File: src/rtl/lif_layer_if.sv
// Spike/state bus of a leaky integrate-and-fire layer.
// Carries the per-step synaptic currents into the layer and the spike
// pulses back out, so layers can be chained or fed from input pins.
//
// Handshake: step is a one-cycle strobe with no back-pressure. The layer is
// always ready, so every cycle with step=1 is consumed at that rising edge
// together with isyn. spike and spike_any are registered and valid for
// exactly one clk cycle after the edge that produced them.
interface lif_layer_if #(
    parameter int N_NEURONS = 4,
    parameter int IN_W      = 8
);
    logic                      step;
    logic [N_NEURONS*IN_W-1:0] isyn;
    logic [N_NEURONS-1:0]      spike;
    logic                      spike_any;

    // Producer side: drives the strobe and currents, receives spikes
    modport master (
        output step,
        output isyn,
        input  spike,
        input  spike_any
    );

    // Layer side
    modport slave (
        input  step,
        input  isyn,
        output spike,
        output spike_any
    );
endinterface

File: src/rtl/lif_layer.sv
// Parallel array of leaky integrate-and-fire neurons.
// All neurons share one runtime-programmable threshold, leak shift and
// refractory period. Membrane arithmetic saturates at the top of the
// potential range. A saturating counter totals the spikes that have
// appeared on the output register, and any neuron's potential can be
// read back combinationally for debug.
module lif_layer #(
    parameter int N_NEURONS  = 4,
    parameter int IN_W       = 8,
    parameter int POT_W      = 12,
    parameter int REFRAC_W   = 4,
    parameter int THRESH_RST = 200,
    parameter int LEAK_RST   = 4,
    parameter int REFRAC_RST = 2,
    localparam int SEL_W     = (N_NEURONS > 1) ? $clog2(N_NEURONS) : 1
) (
    input  logic                clk,
    input  logic                rst_n,
    lif_layer_if.slave          bus,
    input  logic                cfg_we,
    input  logic [POT_W-1:0]    cfg_thresh,
    input  logic [2:0]          cfg_leak,
    input  logic [REFRAC_W-1:0] cfg_refrac,
    input  logic                cnt_clr,
    output logic [15:0]         spike_cnt,
    input  logic [SEL_W-1:0]    pot_sel,
    output logic [POT_W-1:0]    pot_out
);

    // Wide enough to hold a popcount of up to 16 simultaneous spikes
    localparam int POP_W = 5;

    // Shared configuration
    logic [POT_W-1:0]    thresh_q;
    logic [2:0]          leak_q;
    logic [REFRAC_W-1:0] refrac_q;

    // Per-neuron state
    logic [POT_W-1:0]    v_q   [N_NEURONS];
    logic [REFRAC_W-1:0] rc_q  [N_NEURONS];
    logic [N_NEURONS-1:0] spike_q;

    // Per-neuron candidate update
    logic [POT_W-1:0]    leak_amt [N_NEURONS];
    logic [POT_W:0]      v_sum    [N_NEURONS];
    logic [POT_W-1:0]    v_next   [N_NEURONS];
    logic [N_NEURONS-1:0] fire;

    // Spike counter helpers
    logic [POP_W-1:0]    spike_pop;
    logic [16:0]         cnt_sum;

    // Leak, integrate and clamp for every neuron; V - (V >> k) never goes
    // negative, so only the upper bound needs clamping
    always_comb begin
        for (int i = 0; i < N_NEURONS; i++) begin
            leak_amt[i] = (leak_q == 3'd0) ? '0 : (v_q[i] >> leak_q);
            v_sum[i]    = {1'b0, v_q[i]} - {1'b0, leak_amt[i]}
                        + {{(POT_W + 1 - IN_W){1'b0}}, bus.isyn[i*IN_W +: IN_W]};
            v_next[i]   = v_sum[i][POT_W] ? {POT_W{1'b1}} : v_sum[i][POT_W-1:0];
            fire[i]     = (v_next[i] >= thresh_q);
        end
    end

    // Configuration registers; a step in the same cycle still sees the old values
    always_ff @(posedge clk or negedge rst_n) begin
        if (!rst_n) begin
            thresh_q <= POT_W'(THRESH_RST);
            leak_q   <= 3'(LEAK_RST);
            refrac_q <= REFRAC_W'(REFRAC_RST);
        end else if (cfg_we) begin
            thresh_q <= cfg_thresh;
            leak_q   <= cfg_leak;
            refrac_q <= cfg_refrac;
        end
    end

    // Neuron update on step; spikes are single-cycle pulses
    always_ff @(posedge clk or negedge rst_n) begin
        if (!rst_n) begin
            for (int i = 0; i < N_NEURONS; i++) begin
                v_q[i]  <= '0;
                rc_q[i] <= '0;
            end
            spike_q <= '0;
        end else if (bus.step) begin
            for (int i = 0; i < N_NEURONS; i++) begin
                if (rc_q[i] != '0) begin
                    // Refractory: count down, ignore input, stay at rest
                    rc_q[i]    <= rc_q[i] - 1'b1;
                    v_q[i]     <= '0;
                    spike_q[i] <= 1'b0;
                end else if (fire[i]) begin
                    v_q[i]     <= '0;
                    rc_q[i]    <= refrac_q;
                    spike_q[i] <= 1'b1;
                end else begin
                    v_q[i]     <= v_next[i];
                    spike_q[i] <= 1'b0;
                end
            end
        end else begin
            spike_q <= '0;
        end
    end

    // Number of spikes currently presented on the output register
    always_comb begin
        spike_pop = '0;
        for (int i = 0; i < N_NEURONS; i++) begin
            spike_pop = spike_pop + POP_W'(spike_q[i]);
        end
        cnt_sum = {1'b0, spike_cnt} + 17'(spike_pop);
    end

    // Saturating spike counter; clear wins over increment
    always_ff @(posedge clk or negedge rst_n) begin
        if (!rst_n) begin
            spike_cnt <= '0;
        end else if (cnt_clr) begin
            spike_cnt <= '0;
        end else if (cnt_sum[16]) begin
            spike_cnt <= 16'hFFFF;
        end else begin
            spike_cnt <= cnt_sum[15:0];
        end
    end

    // Debug readback; unused selector codes read as zero
    always_comb begin
        pot_out = '0;
        for (int i = 0; i < N_NEURONS; i++) begin
            if (pot_sel == SEL_W'(i)) begin
                pot_out = v_q[i];
            end
        end
    end

    assign bus.spike     = spike_q;
    assign bus.spike_any = |spike_q;

endmodule

File: src/flat_wrapper.sv
// flat-port wrapper written by rule: the top's interface ports become plain ports
module lif_layer_flat 
#(
    parameter int N_NEURONS  = 4,
    parameter int IN_W       = 8,
    parameter int POT_W      = 12,
    parameter int REFRAC_W   = 4,
    parameter int THRESH_RST = 200,
    parameter int LEAK_RST   = 4,
    parameter int REFRAC_RST = 2,
    localparam int SEL_W     = (N_NEURONS > 1) ? $clog2(N_NEURONS) : 1
)
  (clk, rst_n, cfg_we, cfg_thresh, cfg_leak, cfg_refrac, cnt_clr, spike_cnt, pot_sel, pot_out, bus_step, bus_isyn, bus_spike, bus_spike_any);
  lif_layer_if #(.N_NEURONS(N_NEURONS), .IN_W(IN_W)) bus_i ();
  input  logic clk;
  input  logic rst_n;
  input  logic cfg_we;
  input  logic [POT_W-1:0] cfg_thresh;
  input  logic [2:0] cfg_leak;
  input  logic [REFRAC_W-1:0] cfg_refrac;
  input  logic cnt_clr;
  output logic [15:0] spike_cnt;
  input  logic [SEL_W-1:0] pot_sel;
  output logic [POT_W-1:0] pot_out;
  input wire logic [$bits(bus_i.step)-1:0] bus_step;
  input wire logic [$bits(bus_i.isyn)-1:0] bus_isyn;
  output wire logic [$bits(bus_i.spike)-1:0] bus_spike;
  output wire logic [$bits(bus_i.spike_any)-1:0] bus_spike_any;
  assign bus_i.step = bus_step;
  assign bus_i.isyn = bus_isyn;
  assign bus_spike = bus_i.spike;
  assign bus_spike_any = bus_i.spike_any;
  lif_layer #(.N_NEURONS(N_NEURONS), .IN_W(IN_W), .POT_W(POT_W), .REFRAC_W(REFRAC_W), .THRESH_RST(THRESH_RST), .LEAK_RST(LEAK_RST), .REFRAC_RST(REFRAC_RST)) u_core (.clk(clk), .rst_n(rst_n), .bus(bus_i), .cfg_we(cfg_we), .cfg_thresh(cfg_thresh), .cfg_leak(cfg_leak), .cfg_refrac(cfg_refrac), .cnt_clr(cnt_clr), .spike_cnt(spike_cnt), .pot_sel(pot_sel), .pot_out(pot_out));
endmodule
File: config.mk
export PLATFORM = asap7
export DESIGN_NAME = lif_layer_flat
export DESIGN_NICKNAME = d
export VERILOG_FILES = /design/src/rtl/lif_layer_if.sv /design/src/rtl/lif_layer.sv /design/src/flat_wrapper.sv
export SDC_FILE = /design/constraint.sdc
export NUM_CORES = 1
export LEC_CHECK = 0
export BUFFER_PORTS_ARGS = -buffer_cell BUFx2_ASAP7_75t_R
export CAP_MARGIN = 0
export CORE_AREA = 1 1 19.1 19.3
export CORNER = TC
export DETAILED_ROUTE_END_ITERATION = 12
export DIE_AREA = 0 0 20.1 20.3
export PLACE_DENSITY = 0.77
export SYNTH_ARGS = -nofsm -noshare
export SYNTH_HDL_FRONTEND = slang
export SYNTH_SLANG_ARGS = --single-unit
File: constraint.sdc
# times in ps, capacitances in fF
create_clock -name clk -period 785 [get_ports clk]
set_input_delay 0 -clock clk [delete_from_list [all_inputs] [get_ports clk]]
set_output_delay 0 -clock clk [all_outputs]
set_load 0.5 [all_outputs]
# Yosys cells after proc, flatten, opt, wreduce, memory -nomap -nowiden

Index checks and enable logic that the tools add are counted.

Register bits: 103
Output and inout port bits: 33

Shifts and indexed selects: 4
Reductions and logical operators: 15
Muxes and demuxes: 39
Magnitude comparators: 4
Eq/ne operators: 3
$add $sub $neg: 16

Operators with widths:

| kind                                                                  | number |
|---|---|
| 12-bit 2-to-1 mux                                                     | 20 |
| 13-bit by 8-bit adder with 13-bit output                              | 4 |
| 12-bit by 12-bit subtractor with 13-bit output                        | 4 |
| 12-bit >= comparator                                                  | 4 |
| 12-bit by 3-bit right shift with 12-bit output                        | 4 |
| 4-bit 2-to-1 mux                                                      | 9 |
| 16-bit 2-to-1 mux                                                     | 2 |
| 16-bit by 5-bit adder with 17-bit output                              | 1 |
| 4-bit nonzero test                                                    | 4 |
| 4-bit by 1-bit subtractor with 4-bit output, second input constant    | 4 |
| 5-bit by 1-bit adder with 5-bit output                                | 2 |
| 1-bit 2-to-1 mux                                                      | 8 |
| 2-bit AND reduction                                                   | 4 |
| 2-bit nonzero test                                                    | 4 |
| 2-bit equality test, second input constant                            | 2 |
| 4-bit OR reduction                                                    | 1 |
| 3-bit logical NOT                                                     | 1 |
| 1-bit by 1-bit adder with 2-bit output                                | 1 |
| 2-bit by 1-bit equality test with 1-bit output, second input constant | 1 |
| 2-bit logical NOT                                                     | 1 |

# Logic depth before layout (Yosys ltp)

Gate-level depths: netlist (run 1).

Word-level depth: 9
Depth in mapped cells: 28

# Worst setup path after synthesis (run 1)

Ideal clock, no wire load.

Path type: register to register
Start: register u_core.leak_q[0]
End: register u_core.rc_q[3] (netlist name)
Data arrival time: 866.6 ps
Path slack: -103.7 ps
Stages on the path, launching flop included: 28
Required time: 763.0 ps
Cells stage by stage: DFFASRHQNx1 BUFx6f BUFx6f BUFx3 BUFx2 BUFx2 BUFx2 NAND2x1 OA21x2 AO32x1 AO21x1 FAx1 INVx1 FAx1 FAx1 OAI21x1 AO221x1 NAND3x1 AO21x1 AND5x1 OR3x1 AO21x1 XNOR2x1 OA211x2 AOI211x1 BUFx3 OR3x1 NAND2x1

Longest elaborated chain between the ends: 8

RTL lines:

| element                                                                                    | RTL line        | text |
|---|---|---|
| start, declared                                                                            | lif_layer.sv:35 | `logic [2:0] leak_q;` |
| start signal, assigned                                                                     | lif_layer.sv:69 | `leak_q <= 3'(LEAK_RST);` |
| start signal, assigned                                                                     | lif_layer.sv:73 | `leak_q <= cfg_leak;` |
| 12-bit by 3-bit right shift with 12-bit output / 3-bit logical NOT (equally long branches) | lif_layer.sv:57 | `leak_amt[i] = (leak_q == 3'd0) ? '0 : (v_q[i] >> leak_q);` |
| 12-bit 2-to-1 mux *                                                                        | lif_layer.sv:57 |  |
| 12-bit by 12-bit subtractor with 13-bit output *                                           | lif_layer.sv:58 | `v_sum[i] = {1'b0, v_q[i]} - {1'b0, leak_amt[i]}` |
| 13-bit by 8-bit adder with 13-bit output *                                                 | lif_layer.sv:59 | `+ {{(POT_W + 1 - IN_W){1'b0}}, bus.isyn[i*IN_W +: IN_W]};` |
| 12-bit 2-to-1 mux *                                                                        | lif_layer.sv:60 | `v_next[i] = v_sum[i][POT_W] ? {POT_W{1'b1}} : v_sum[i][POT_W-1:0];` |
| 12-bit >= comparator *                                                                     | lif_layer.sv:61 | `fire[i] = (v_next[i] >= thresh_q);` |
| 2-bit nonzero test (no source line) *                                                      | --              |  |
| 2-bit AND reduction (no source line) *                                                     | --              |  |
| end signal, assigned by index                                                              | lif_layer.sv:90 | `rc_q[i] <= rc_q[i] - 1'b1;` |
| end signal, assigned by index                                                              | lif_layer.sv:95 | `rc_q[i] <= refrac_q;` |
| end, declared                                                                              | lif_layer.sv:40 | `logic [REFRAC_W-1:0] rc_q [N_NEURONS];` |

Every way passes the cells marked *; elsewhere a longest branch is shown, timed or not.
A chain may end at the register's enable or synchronous reset.

# Worst setup path in the final report (run 1)

Start: register u_core.leak_q[2]
End: register u_core.v_q[31] (netlist name)

Longest elaborated chain between the ends: 8

RTL lines:

| element                                                                                    | RTL line        | text |
|---|---|---|
| 12-bit by 3-bit right shift with 12-bit output / 3-bit logical NOT (equally long branches) | lif_layer.sv:57 |  |
| 12-bit 2-to-1 mux *                                                                        | lif_layer.sv:57 |  |
| 12-bit by 12-bit subtractor with 13-bit output *                                           | lif_layer.sv:58 |  |
| 13-bit by 8-bit adder with 13-bit output *                                                 | lif_layer.sv:59 |  |
| 12-bit 2-to-1 mux *                                                                        | lif_layer.sv:60 |  |
| 12-bit >= comparator                                                                       | lif_layer.sv:61 |  |
| 12-bit 2-to-1 mux *                                                                        | lif_layer.sv:93 | `end else if (fire[i]) begin` |
| 12-bit 2-to-1 mux *                                                                        | lif_layer.sv:88 | `if (rc_q[i] != '0) begin` |
| end signal, assigned by index                                                              | lif_layer.sv:98 | `v_q[i] <= v_next[i];` |
| end, declared                                                                              | lif_layer.sv:39 | `logic [POT_W-1:0] v_q [N_NEURONS];` |

Marks and branches as above.

==> results of run 1 <==
-- cell type report --
class,count,area [sq um]
Fill cell,1828,111.2
Clock inverter,4,0.3645
Tie cell,103,4.505
Tap cell,134,3.907
Multi-Input combinational cell,1139,130.9
Clock buffer,12,1.239
Timing Repair Buffer,328,27.94
Inverter,160,7.130
Sequential cell,103,39.05
-- synthesized netlist by cell type, types with 22 or more instances --
cell type,instances
AOI21x1,49
AND3x1,38
FAx1,41
OAI21x1,29
AND2x2,80
AO21x1,181
AO22x1,27
XNOR2x2,55
AO32x1,31
OA21x2,61
OA211x2,57
NOR2x1,80
DFFASRHQNx1,103
MAJx2,29
BUFx2,82
INVx1,155
OR2x2,35
NAND2x1,110
OR3x1,40
AO221x1,22
-- layout by cell type, fill, tap and decap left out, drive strengths merged --
cell,count
NAND2,110
TIEHI,103
XOR2,17
OAI22,14
OAI21,29
DFFASRHQN,103
AO33,1
NOR2,80
INV,164
OR3,41
OR5,3
FA,41
AND3,39
AOI221,3
AND5,3
AND4,19
OA221,1
AO32,31
AO21,181
OA21,61
OA22,9
BUF,340
AOI211,15
AND2,87
AO221,22
OR4,12
AO31,4
XNOR2,58
AOI22,21
OA31,5
NOR3,3
OA211,57
OA222,3
AO22,29
AOI21,49
MAJ,29
NAND3,9
AO211,18
OR2,35
-- cells by family (layout without fill, tap and decap cells) --
| logic type | after synthesis | in the layout | synth area share [%] |
|---|---|---|---|
| and+or+nand+nor | 440 | 441 | 22.12 |
| AOI/OAI and AO/OA | 553 | 553 | 35.51 |
| DFF | 103 | 103 | 21.25 |
| xor gates and xnor gates | 75 | 75 | 6.570 |
| buffers and inverters | 255 | 504 | 7.896 |
| other | 1 | 103 | 0.02381 |
| adders and majority gates | 70 | 70 | 6.626 |
-- stage by stage --
step / hold slack, ps / setup slack, ps / instances
2_1_floorplan: -26.67 / -49.17 / 1599
3_3_place_gp: 19.21 / -15.87 / 1816
3_5_place_dp: 19.65 / -22.06 / 1816
4_1_cts: 3.996 / -2.861 / 1945
5_1_grt: 2.817 / -25.49 / 1983
6_report: 7.056 / -8.090 / 1983
-- final timing paths --
kind                       slack, ps  depth (start not counted)                              to
setup / recovery                  -8                         18      u_core.v_q[31]$_DFFE_PN0P_
hold / removal                     7                          6  u_core.thresh_q[4]$_DFFE_PN0P_
setup reg to reg                  -8                         18      u_core.v_q[31]$_DFFE_PN0P_
hold reg to reg                   62                          1      u_core.rc_q[8]$_DFFE_PN0P_
max in group asynchronous        654                          7  u_core.refrac_q[1]$_DFFE_PN1P_
min in group asynchronous         11                          7      u_core.v_q[30]$_DFFE_PN0P_
-- registers in the layout (all words and copies together) (netlist names) --
signal and count:
u_core.spike_cnt 16, u_core.thresh_q 12, u_core.leak_q 3, u_core.bus.spike 4
u_core.rc_q 16, u_core.refrac_q 4, u_core.v_q 48
-- per-layer routing --
metal	share of wire, %	global-route usage [%]	vias to the layer above
M1	-	-	5796
M2	32	34.62	8797
M3	49	30.33	1466
M4	16	4.036	139
M5	2.7	3.193	4
M6	0.039	0	0
M7	0	0	-
-- what timing repair did --
action,CTS,global route
hold buffers,91,1
pin swaps,22,54
cloned,4,3
gates resized for setup,10,27
endpoints found under the setup margin,37,58
setup buffers,18,34
endpoints found under the hold margin,85,2
-- where the power goes --
part	internal, mW	leakage [nW]	switching (mW)	total, mW
Clock	0.0303	1.88	0.0573	0.0876
Sequential	0.188	15.8	0.0668	0.255
Combinational	1.07	147	0.982	2.05
Total	1.29	165	1.11	2.40
-- critical path, cell delays in order, from the launching register on --
cell and delay, ps:
DFFASRHQNx1 84, BUFx3 38, BUFx6f 35, OA21x2 49, BUFx3 35, AOI22x1 19, FAx1 108, INVx1 37
AO21x1 25, AO21x1 20, AO32x1 33, AO211x2 48, AO211x2 42, XNOR2x2 36, AND2x2 19, OA211x2 39
AOI211x1 36, BUFx3 35, AO22x2 24
==> out/summary.md, run 1 <==
• finished, violations left — run status
• setup timing — failing checks
• 0 — remaining design rule violation count
• 90 — IO Port Bufs
• 65.91% — Util after Layout
• 0 — number of max-slew violations in the final report
• 20.10 um — Die X
• 7.964 ps — setup skew after layout
• 9 — number of buffers created by CTS
• 101.0% — fraction of the cycle the final worst path needs
• 20.30 um — die span in y
• 14.84% — total global-route track usage
• 3820 uV — worst ir drop on vdd
• 6 — detailed-routing iteration count for the pre-antenna-repair pass
• 52 — unique cell type count in the Yosys netlist
• 1653 um — M2 layer wirelength in the final routing
• 2 — number of buffers on the longest clock path
• 103 — number of flip-flops and latches in the synthesized netlist
• 0 — Maximum Capacitance Violations
• 27 — critical path fanouts, max
• -41.67 ps — Sum Neg Setup Slack
• 1,943 — final net count
• DFFASRHQNx1 — ys flop type
• 56.31% — initial cell density of the core
• u_core.leak_q[2]$_DFFE_PN1P_ — worst reg2reg startpoint
• reg2reg — critical path type
• 326.3 sq um — core outline area
• 1261 MHz — top achievable clock speed
• in2reg — class of the worst hold path
• 100.0% — share of async-settable or async-resettable flops after synthesis
• 215.1 sq um — area of all placed cells without fillers
• 2.575 um — post-DR wirelength/cell
• 9 — count of endpoints failing setup in the final report
• register — Worst setup EP type
• register — CP Launch Type
• 76 ps — clock latency at the later pin of the worst-skew pair
• 0 — Hold Fails Final Rpt
• DFFASRHQNx1, AO21x1, NAND2x1, XNOR2x2, FAx1 — main area contributors after synthesis
• 3 — H-tree depth
• 28.27% — Max-slew headroom
• 3816 um — half-perimeter wire length after placement
• 66 — maximum number of pins on one net before global-route repair
• 40.83% — fraction of final layout cells with drive strength greater than 1
• 11,140 mW/mm^2 — ratio of total power to cell area
• 2.395 mW — Power, Total
• 0 — number of diodes
• 841 ps — data required time at the worst endpoint
• 33 ps — clock transition at the registers of the reported paths
• 183.7 sq um — netlist area before placement
• 91 — Ports
• 477 — Starting DRT DRC Count
• 16,200 — Via Count
• 8.170 — via/cell ratio
• done — clock tree from TritonCTS
• 229.5 ps — slew of the pin with the lowest slew margin
• u_core.leak_q[2]$_DFFE_PN1P_ — start point of the critical path
• 2518 um — M3 Wirelength
• true — setup repair after global routing missed its margin
• 67 — number of cell rows
• cfg_thresh[4] — start point of the worst min-delay path
• 165.1 nW — static leakage
• 14,130 — vias in the first global route
• 849 ps — Arr. time, crit path
• 21.25% — sequential-to-total area share from yosys stat
• 0.1227 sq um — Mean Syn Cell Area
• 0.6433 — last weighted congestion value of the routability-driven placer
• 408.0 sq um — die footprint
• 103 — clock net sink count
• 1 — warnings from Yosys
• -8.090 ps — Final WS setup
• 17.05% — post-synthesis to final-layout area growth
• 0 — GRT Residual Overflow
• 199.8 sq um — Placed Instance Area
• 792 um — M4 wire len
• 7603 um — first-pass GRT wire length
• BUFx4 — root buffer cell
• 21.25% — fraction of post-synthesis cell area in the top cell type by area
• 793.1 ps — Period minus WS final
• 0 — number of nets with antenna violations after detailed routing
• DFFASRHQNx1 — biggest area consumer among synthesized cells
• 5107 um — drt total wl
• 1,497 — post-synthesis instance total
Power figures use the tool's default switching activity.
==> run 2: changes to the inputs <==
- ABC_CLOCK_PERIOD_IN_PS: not set -> 785
- RECOVER_POWER: not set -> 100
==> run 2 against run 1 <==
- combinational power hardly changed
- non-clock buffer count stayed put
- highest routed layer unchanged
- first-iteration DRC count is 2.7% higher
- sequential power hardly changed
- critical path depth is 9 higher
- clock power hardly changed
- the run ends with slew limit, setup timing unresolved
- cell area is 0.13% lower
==> out/summary.md, run 2 (same netlist as run 1, synthesis figures left out) <==
• 3782 uV — worst ir drop on vdd
• 19 — count of endpoints failing setup in the final report
• 408.0 sq um — die footprint
• M2 — busiest layer in global routing
• 56.31% — initial cell density of the core
• 0 — number of nets with antenna violations after detailed routing
• -10.66% — Max-slew headroom
• 1254 MHz — top achievable clock speed
• 2.394 mW — Power, Total
• register — Worst setup EP type
• 853 ps — Arr. time, crit path
• 1,943 — final net count
• 20.10 um — Die X
• 8.262 — via/cell ratio
• 9 — number of buffers created by CTS
• 4 — detailed-routing iteration count for the pre-antenna-repair pass
• 101.6% — fraction of the cycle the final worst path needs
• register — CP Launch Type
• BUFx6f — most common cell type on the critical path
• finished, violations left — run status
• 2.587 um — post-DR wirelength/cell
• reg2reg — critical path type
• 1,836 — number of inserted filler cells in the final layout
• 4.036% — global-route track usage on M4
• in2reg — class of the worst hold path
• 14,130 — vias in the first global route
• 91 — Ports
• 5131 um — drt total wl
• 14.84% — total global-route track usage
• BUFx2 — most common library cell in the layout ignoring fill and taps
• 326.3 sq um — core outline area
• 8.668 ps — setup skew after layout
• done — clock tree from TritonCTS
• 0 — Maximum Capacitance Violations
• slew limit, setup timing — failing checks
• 0 — number of diodes
• DFFASRHQNx1 — worst-path cell with the longest stage delay
• 66 — maximum number of pins on one net before global-route repair
• 11,150 mW/mm^2 — ratio of total power to cell area
• 34.62% — global-route M2 utilization
• 16,380 — Via Count
• -12.51 ps — Final WS setup
• 34 ps — clock transition at the registers of the reported paths
• 39.05 sq um — Reg area
• 8 — buffers and inverters on the worst path
• 20.30 um — die span in y
• 164.4 nW — static leakage
• compound AO/OA/AOI/OAI gates — dominant delay contributor by cell family on the critical path
• 6.617 ps — final hold slack
• 7603 um — first-pass GRT wire length
• 2 — number of buffers on the longest clock path
• 0 — remaining design rule violation count
• 67 — number of cell rows
• 130.9 sq um — area of the multi-input gates
• 8 — critical path fanouts, max
• 77 ps — clock latency at the later pin of the worst-skew pair
• 490 — Starting DRT DRC Count
• 3816 um — half-perimeter wire length after placement
• true — setup repair after global routing missed its margin
• 0 — GRT Residual Overflow
• 354.1 ps — slew of the pin with the lowest slew margin
• 841 ps — data required time at the worst endpoint
• 70 ps — peak per-stage delay on the critical path
• 48 — max reg flops
• BUFx2, AO21x1, INVx1 — leading cell types in the layout, fill and taps excluded
• 3 — H-tree depth
• BUFx4 — root buffer cell
• 16.89% — post-synthesis to final-layout area growth
• u_core.v_q — register with the highest flop count
• 66 — number of max-slew violations in the final report
• 0.6433 — last weighted congestion value of the routability-driven placer
• 103 — clock net sink count
• 0 — Hold Fails Final Rpt
• 65.83% — Util after Layout
• 30.33% — routing usage on M3
• u_core.v_q (48), u_core.rc_q (16), u_core.spike_cnt (16) — registers with the most flip-flops
• 797.5 ps — Period minus WS final
• 40.67% — fraction of final layout cells with drive strength greater than 1
• 90 — IO Port Bufs
[run 2: metal layers]
layer | wire [um] | up-vias
M7 | 0 | -
M6 | 3 | 0
M5 | 147 | 6
M4 | 791 | 178
M3 | 2532 | 1507
M2 | 1656 | 8896
M1 | - | 5796
[run 2: stage by stage]
| step | instances | setup WS, ps | instance area, sq um | setup TNS, ps |
|---|---|---|---|---|
| 3_3_place_gp | 1816 | -15.87 | 199.8 | -140.0 |
| 2_1_floorplan | 1599 | -49.17 | 189.2 | -893.7 |
| 3_5_place_dp | 1816 | -22.06 | 199.8 | -313.5 |
| 4_1_cts | 1945 | -2.861 | 210.8 | -5.336 |
| 6_report | 1983 | -12.51 | 214.8 | -95.87 |
| 5_1_grt | 1983 | -27.66 | 214.8 | -760.0 |
[run 2: tightest hold or removal path: stages]
cell and delay, ps:
BUFx2 15, BUFx2 17, BUFx2 17, BUFx2 17
AO21x1 18, BUFx2 17
[run 2: worst paths after layout]
path / startpoint / cells past startpoint / slack (ps) / end
min in group asynchronous: rst_n / 6 / 28 / u_core.v_q[26]$_DFFE_PN0P_
hold reg to reg: u_core.rc_q[8]$_DFFE_PN0P_ / 1 / 62 / u_core.rc_q[8]$_DFFE_PN0P_
max in group asynchronous: rst_n / 7 / 551 / u_core.refrac_q[1]$_DFFE_PN1P_
setup reg to reg: u_core.leak_q[0]$_DFFE_PN0P_ / 27 / -13 / u_core.v_q[6]$_DFFE_PN0P_
setup / recovery: u_core.leak_q[0]$_DFFE_PN0P_ / 27 / -13 / u_core.v_q[6]$_DFFE_PN0P_
hold / removal: cfg_thresh[4] / 6 / 7 / u_core.thresh_q[4]$_DFFE_PN0P_
[run 2: power breakdown]
group	total, mW	leakage, nW	internal (mW)	switching, mW
sequential	0.254	15.8	0.188	0.0665
clock	0.0879	1.88	0.0303	0.0575
combinational	2.05	147	1.07	0.983
total	2.39	164	1.29	1.11
[run 2: area by class of cell]
class,count,share of cell area [%]
Timing Repair Buffer,328,12.92
Multi-Input combinational cell,1139,60.93
Inverter,160,3.313
Tie cell,103,2.098
Clock buffer,12,0.5770
Tap cell,134,1.819
Sequential cell,103,18.18
Clock inverter,4,0.1697
[run 2: what timing repair did]
item                       CTS  global route
setup endpoints to repair   37            58
cloned                       4             3
setup buffers               18            34
hold endpoints to repair    85             2
gates resized for setup     10            27
hold buffers                91             1
pin swaps                   22            54
==> run 3: changes to the inputs <==
- CTS_CLUSTER_DIAMETER: not set -> 50
- HOLD_SLACK_MARGIN: not set -> 8.0
==> run 3 against run 2 <==
- the run still ends with slew limit, setup timing unresolved
- via count shrank 0.43%
- sequential cell count unchanged
- setup slack lost 0.13 ps
- non-clock buffer count is 20 higher
- maximum frequency about the same
- cell area rose by 0.68%
- global-route usage rose by 0.072 points
- largest cell class unchanged
==> out/summary.md, run 3 (same netlist as run 1, synthesis figures left out) <==
• 1,963 — final net count
• DFFASRHQNx1 — worst-path cell with the longest stage delay
• 20.30 um — die span in y
• 101.6% — fraction of the cycle the final worst path needs
• u_core.v_q — register with the highest flop count
• 20.10 um — Die X
• 0 — Maximum Capacitance Violations
• 326.3 sq um — core outline area
• 0 — remaining design rule violation count
• -94.39 ps — Sum Neg Setup Slack
• 41.31% — fraction of final layout cells with drive strength greater than 1
• 67 — number of cell rows
• u_core.v_q[24]$_DFFE_PN0P_ — hold path endpoint
• u_core.leak_q[0]$_DFFE_PN0P_ — worst reg2reg startpoint
• BUFx2 — most common library cell in the layout ignoring fill and taps
• finished, violations left — run status
• BUFx2, AO21x1, INVx1 — leading cell types in the layout, fill and taps excluded
• 27 — number of cells traversed by the worst register-to-register path
• 56.31% — initial cell density of the core
• 797.6 ps — Period minus WS final
• 11,070 mW/mm^2 — ratio of total power to cell area
• 66 — maximum number of pins on one net before global-route repair
• 75 ps — clock latency at the later pin of the worst-skew pair
• true — setup repair after global routing missed its margin
• 19 — count of endpoints failing setup in the final report
• 17.69% — post-synthesis to final-layout area growth
• BUFx4 — root buffer cell
• 8 — buffers and inverters on the worst path
• 91 — Ports
• 339.1 ps — slew of the pin with the lowest slew margin
• 5130 um — drt total wl
• u_core.v_q[6]$_DFFE_PN0P_ — endpoint of the lowest-slack register-to-register path
• 2,003 — number of cells in the finished layout apart from fillers
• 58 — number of max-slew violations in the final report
• done — clock tree from TritonCTS
• 66.27% — Util after Layout
• 70 ps — peak per-stage delay on the critical path
• 12.54 ps — final hold slack
• slew limit, setup timing — failing checks
• 14.91% — total global-route track usage
• 34 ps — clock transition at the registers of the reported paths
• register — Worst setup EP type
• 1254 MHz — top achievable clock speed
• 2 — number of buffers on the longest clock path
• 507 — Starting DRT DRC Count
• 1,816 — Placed Instances
• -13 ps — register-to-register setup slack
• 0 — Hold Fails Final Rpt
• 3774 uV — worst ir drop on vdd
• BUFx6f — most common cell type on the critical path
• 7.748 ps — setup skew after layout
• 0 — GRT Residual Overflow
• -5.974% — Max-slew headroom
• 165.8 nW — static leakage
• 7 — number of stages on the worst hold path
• 408.0 sq um — die footprint
• 16,310 — Via Count
• 3816 um — half-perimeter wire length after placement
• 4 — detailed-routing iteration count for the pre-antenna-repair pass
• 853 ps — Arr. time, crit path
• register — CP Launch Type
• compound AO/OA/AOI/OAI gates — dominant delay contributor by cell family on the critical path
• 14,290 — vias in the first global route
• 0.6433 — last weighted congestion value of the routability-driven placer
• 103 — clock net sink count
• 0 — number of nets with antenna violations after detailed routing
• 48 — max reg flops
• 2.561 um — post-DR wirelength/cell
• bus_isyn[8] — start point of the worst min-delay path
• 841 ps — data required time at the worst endpoint
• reg2reg — critical path type
• 90 — IO Port Bufs
• 3 — H-tree depth
• u_core.v_q (48), u_core.rc_q (16), u_core.spike_cnt (16) — registers with the most flip-flops
• 1,822 — number of inserted filler cells in the final layout
• -12.64 ps — Final WS setup
• 7648 um — first-pass GRT wire length
• 8.144 — via/cell ratio
• in2reg — class of the worst hold path
• 8 — critical path fanouts, max
• 9 — number of buffers created by CTS
• 0 — number of diodes
[run 3: routing by layer]
layer	share of wire [%]	GRT usage, %	routed length (um)
M2	32	34.66	1636
M3	49	30.55	2531
M4	16	4.065	801
M5	2.9	3.253	149
M6	0.21	0	11
M7	0	0	0
[run 3: worst max-delay path by stage]
stage	from	endpoint	slack [ps]	cells after the start
2_1_floorplan	u_core.leak_q[0]$_DFFE_PN0P_	u_core.rc_q[14]$_DFFE_PN0P_	-49	25
3_5_place_dp	u_core.leak_q[0]$_DFFE_PN0P_	u_core.v_q[28]$_DFFE_PN0P_	-22	24
5_1_grt	u_core.leak_q[0]$_DFFE_PN0P_	u_core.v_q[8]$_DFFE_PN0P_	-28	27
4_1_cts	u_core.leak_q[0]$_DFFE_PN0P_	u_core.v_q[32]$_DFFE_PN0P_	-3	24
3_3_place_gp	u_core.leak_q[0]$_DFFE_PN0P_	u_core.v_q[29]$_DFFE_PN0P_	-16	24
6_report	u_core.leak_q[0]$_DFFE_PN0P_	u_core.v_q[6]$_DFFE_PN0P_	-13	27
[run 3: through the flow]
step	area [sq um]	total power, mW	setup slack, ps
floorplan	189.2	1.872	-49.17
global placement	199.8	2.121	-15.87
detailed placement	199.8	2.139	-22.06
CTS	212.2	2.265	-2.861
global route	216.2	2.471	-27.65
finish	216.2	2.394	-12.64
[run 3: timing repair]
item | 4_1_cts | 5_1_grt
setup buffers | 18 | 34
gates resized for setup | 10 | 27
hold buffers | 111 | 1
pin swaps | 22 | 54
cloned | 4 | 3
setup endpoints to repair | 37 | 58
endpoints found under the hold margin | 97 | 1
[run 3: worst reg2reg max path: stages (launching register included)]
cell and delay (ps):
DFFASRHQNx1 70, BUFx6f 28, BUFx12f 20, BUFx6f 19
NAND2x2 9, OA21x2 25, AND2x2 20, AO21x1 19
AO21x1 28, FAx1 57, INVx1 21, FAx1 41
BUFx2 38, NAND2x2 11, OA211x2 39, OR3x1 34
AOI22x1 19, AO22x1 38, BUFx6f 27, AOI211x1 18
OA21x2 30, OA31x2 24, OA211x2 36, AOI211x1 20
BUFx6f 23, BUFx6f 18, AND4x1 30, AO21x1 17
[run 3: final cells by class]
| cell class | count | area (sq um) | share of cell area [%] |
|---|---|---|---|
| inverters | 160 | 7.115 | 3.290 |
| clock buffers | 12 | 1.239 | 0.5731 |
| clock inverters | 4 | 0.3645 | 0.1686 |
| well taps | 134 | 3.907 | 1.807 |
| flip-flops and latches | 103 | 39.05 | 18.06 |
| tie cells | 103 | 4.505 | 2.083 |
| multi-input cells | 1139 | 130.9 | 60.52 |
| repair buffers | 348 | 29.20 | 13.51 |
[run 3: report_power, final]
group | leakage, nW | internal (mW) | switching, mW
clock | 1.88 | 0.0303 | 0.0573
sequential | 15.8 | 0.188 | 0.0664
combinational | 148 | 1.07 | 0.983
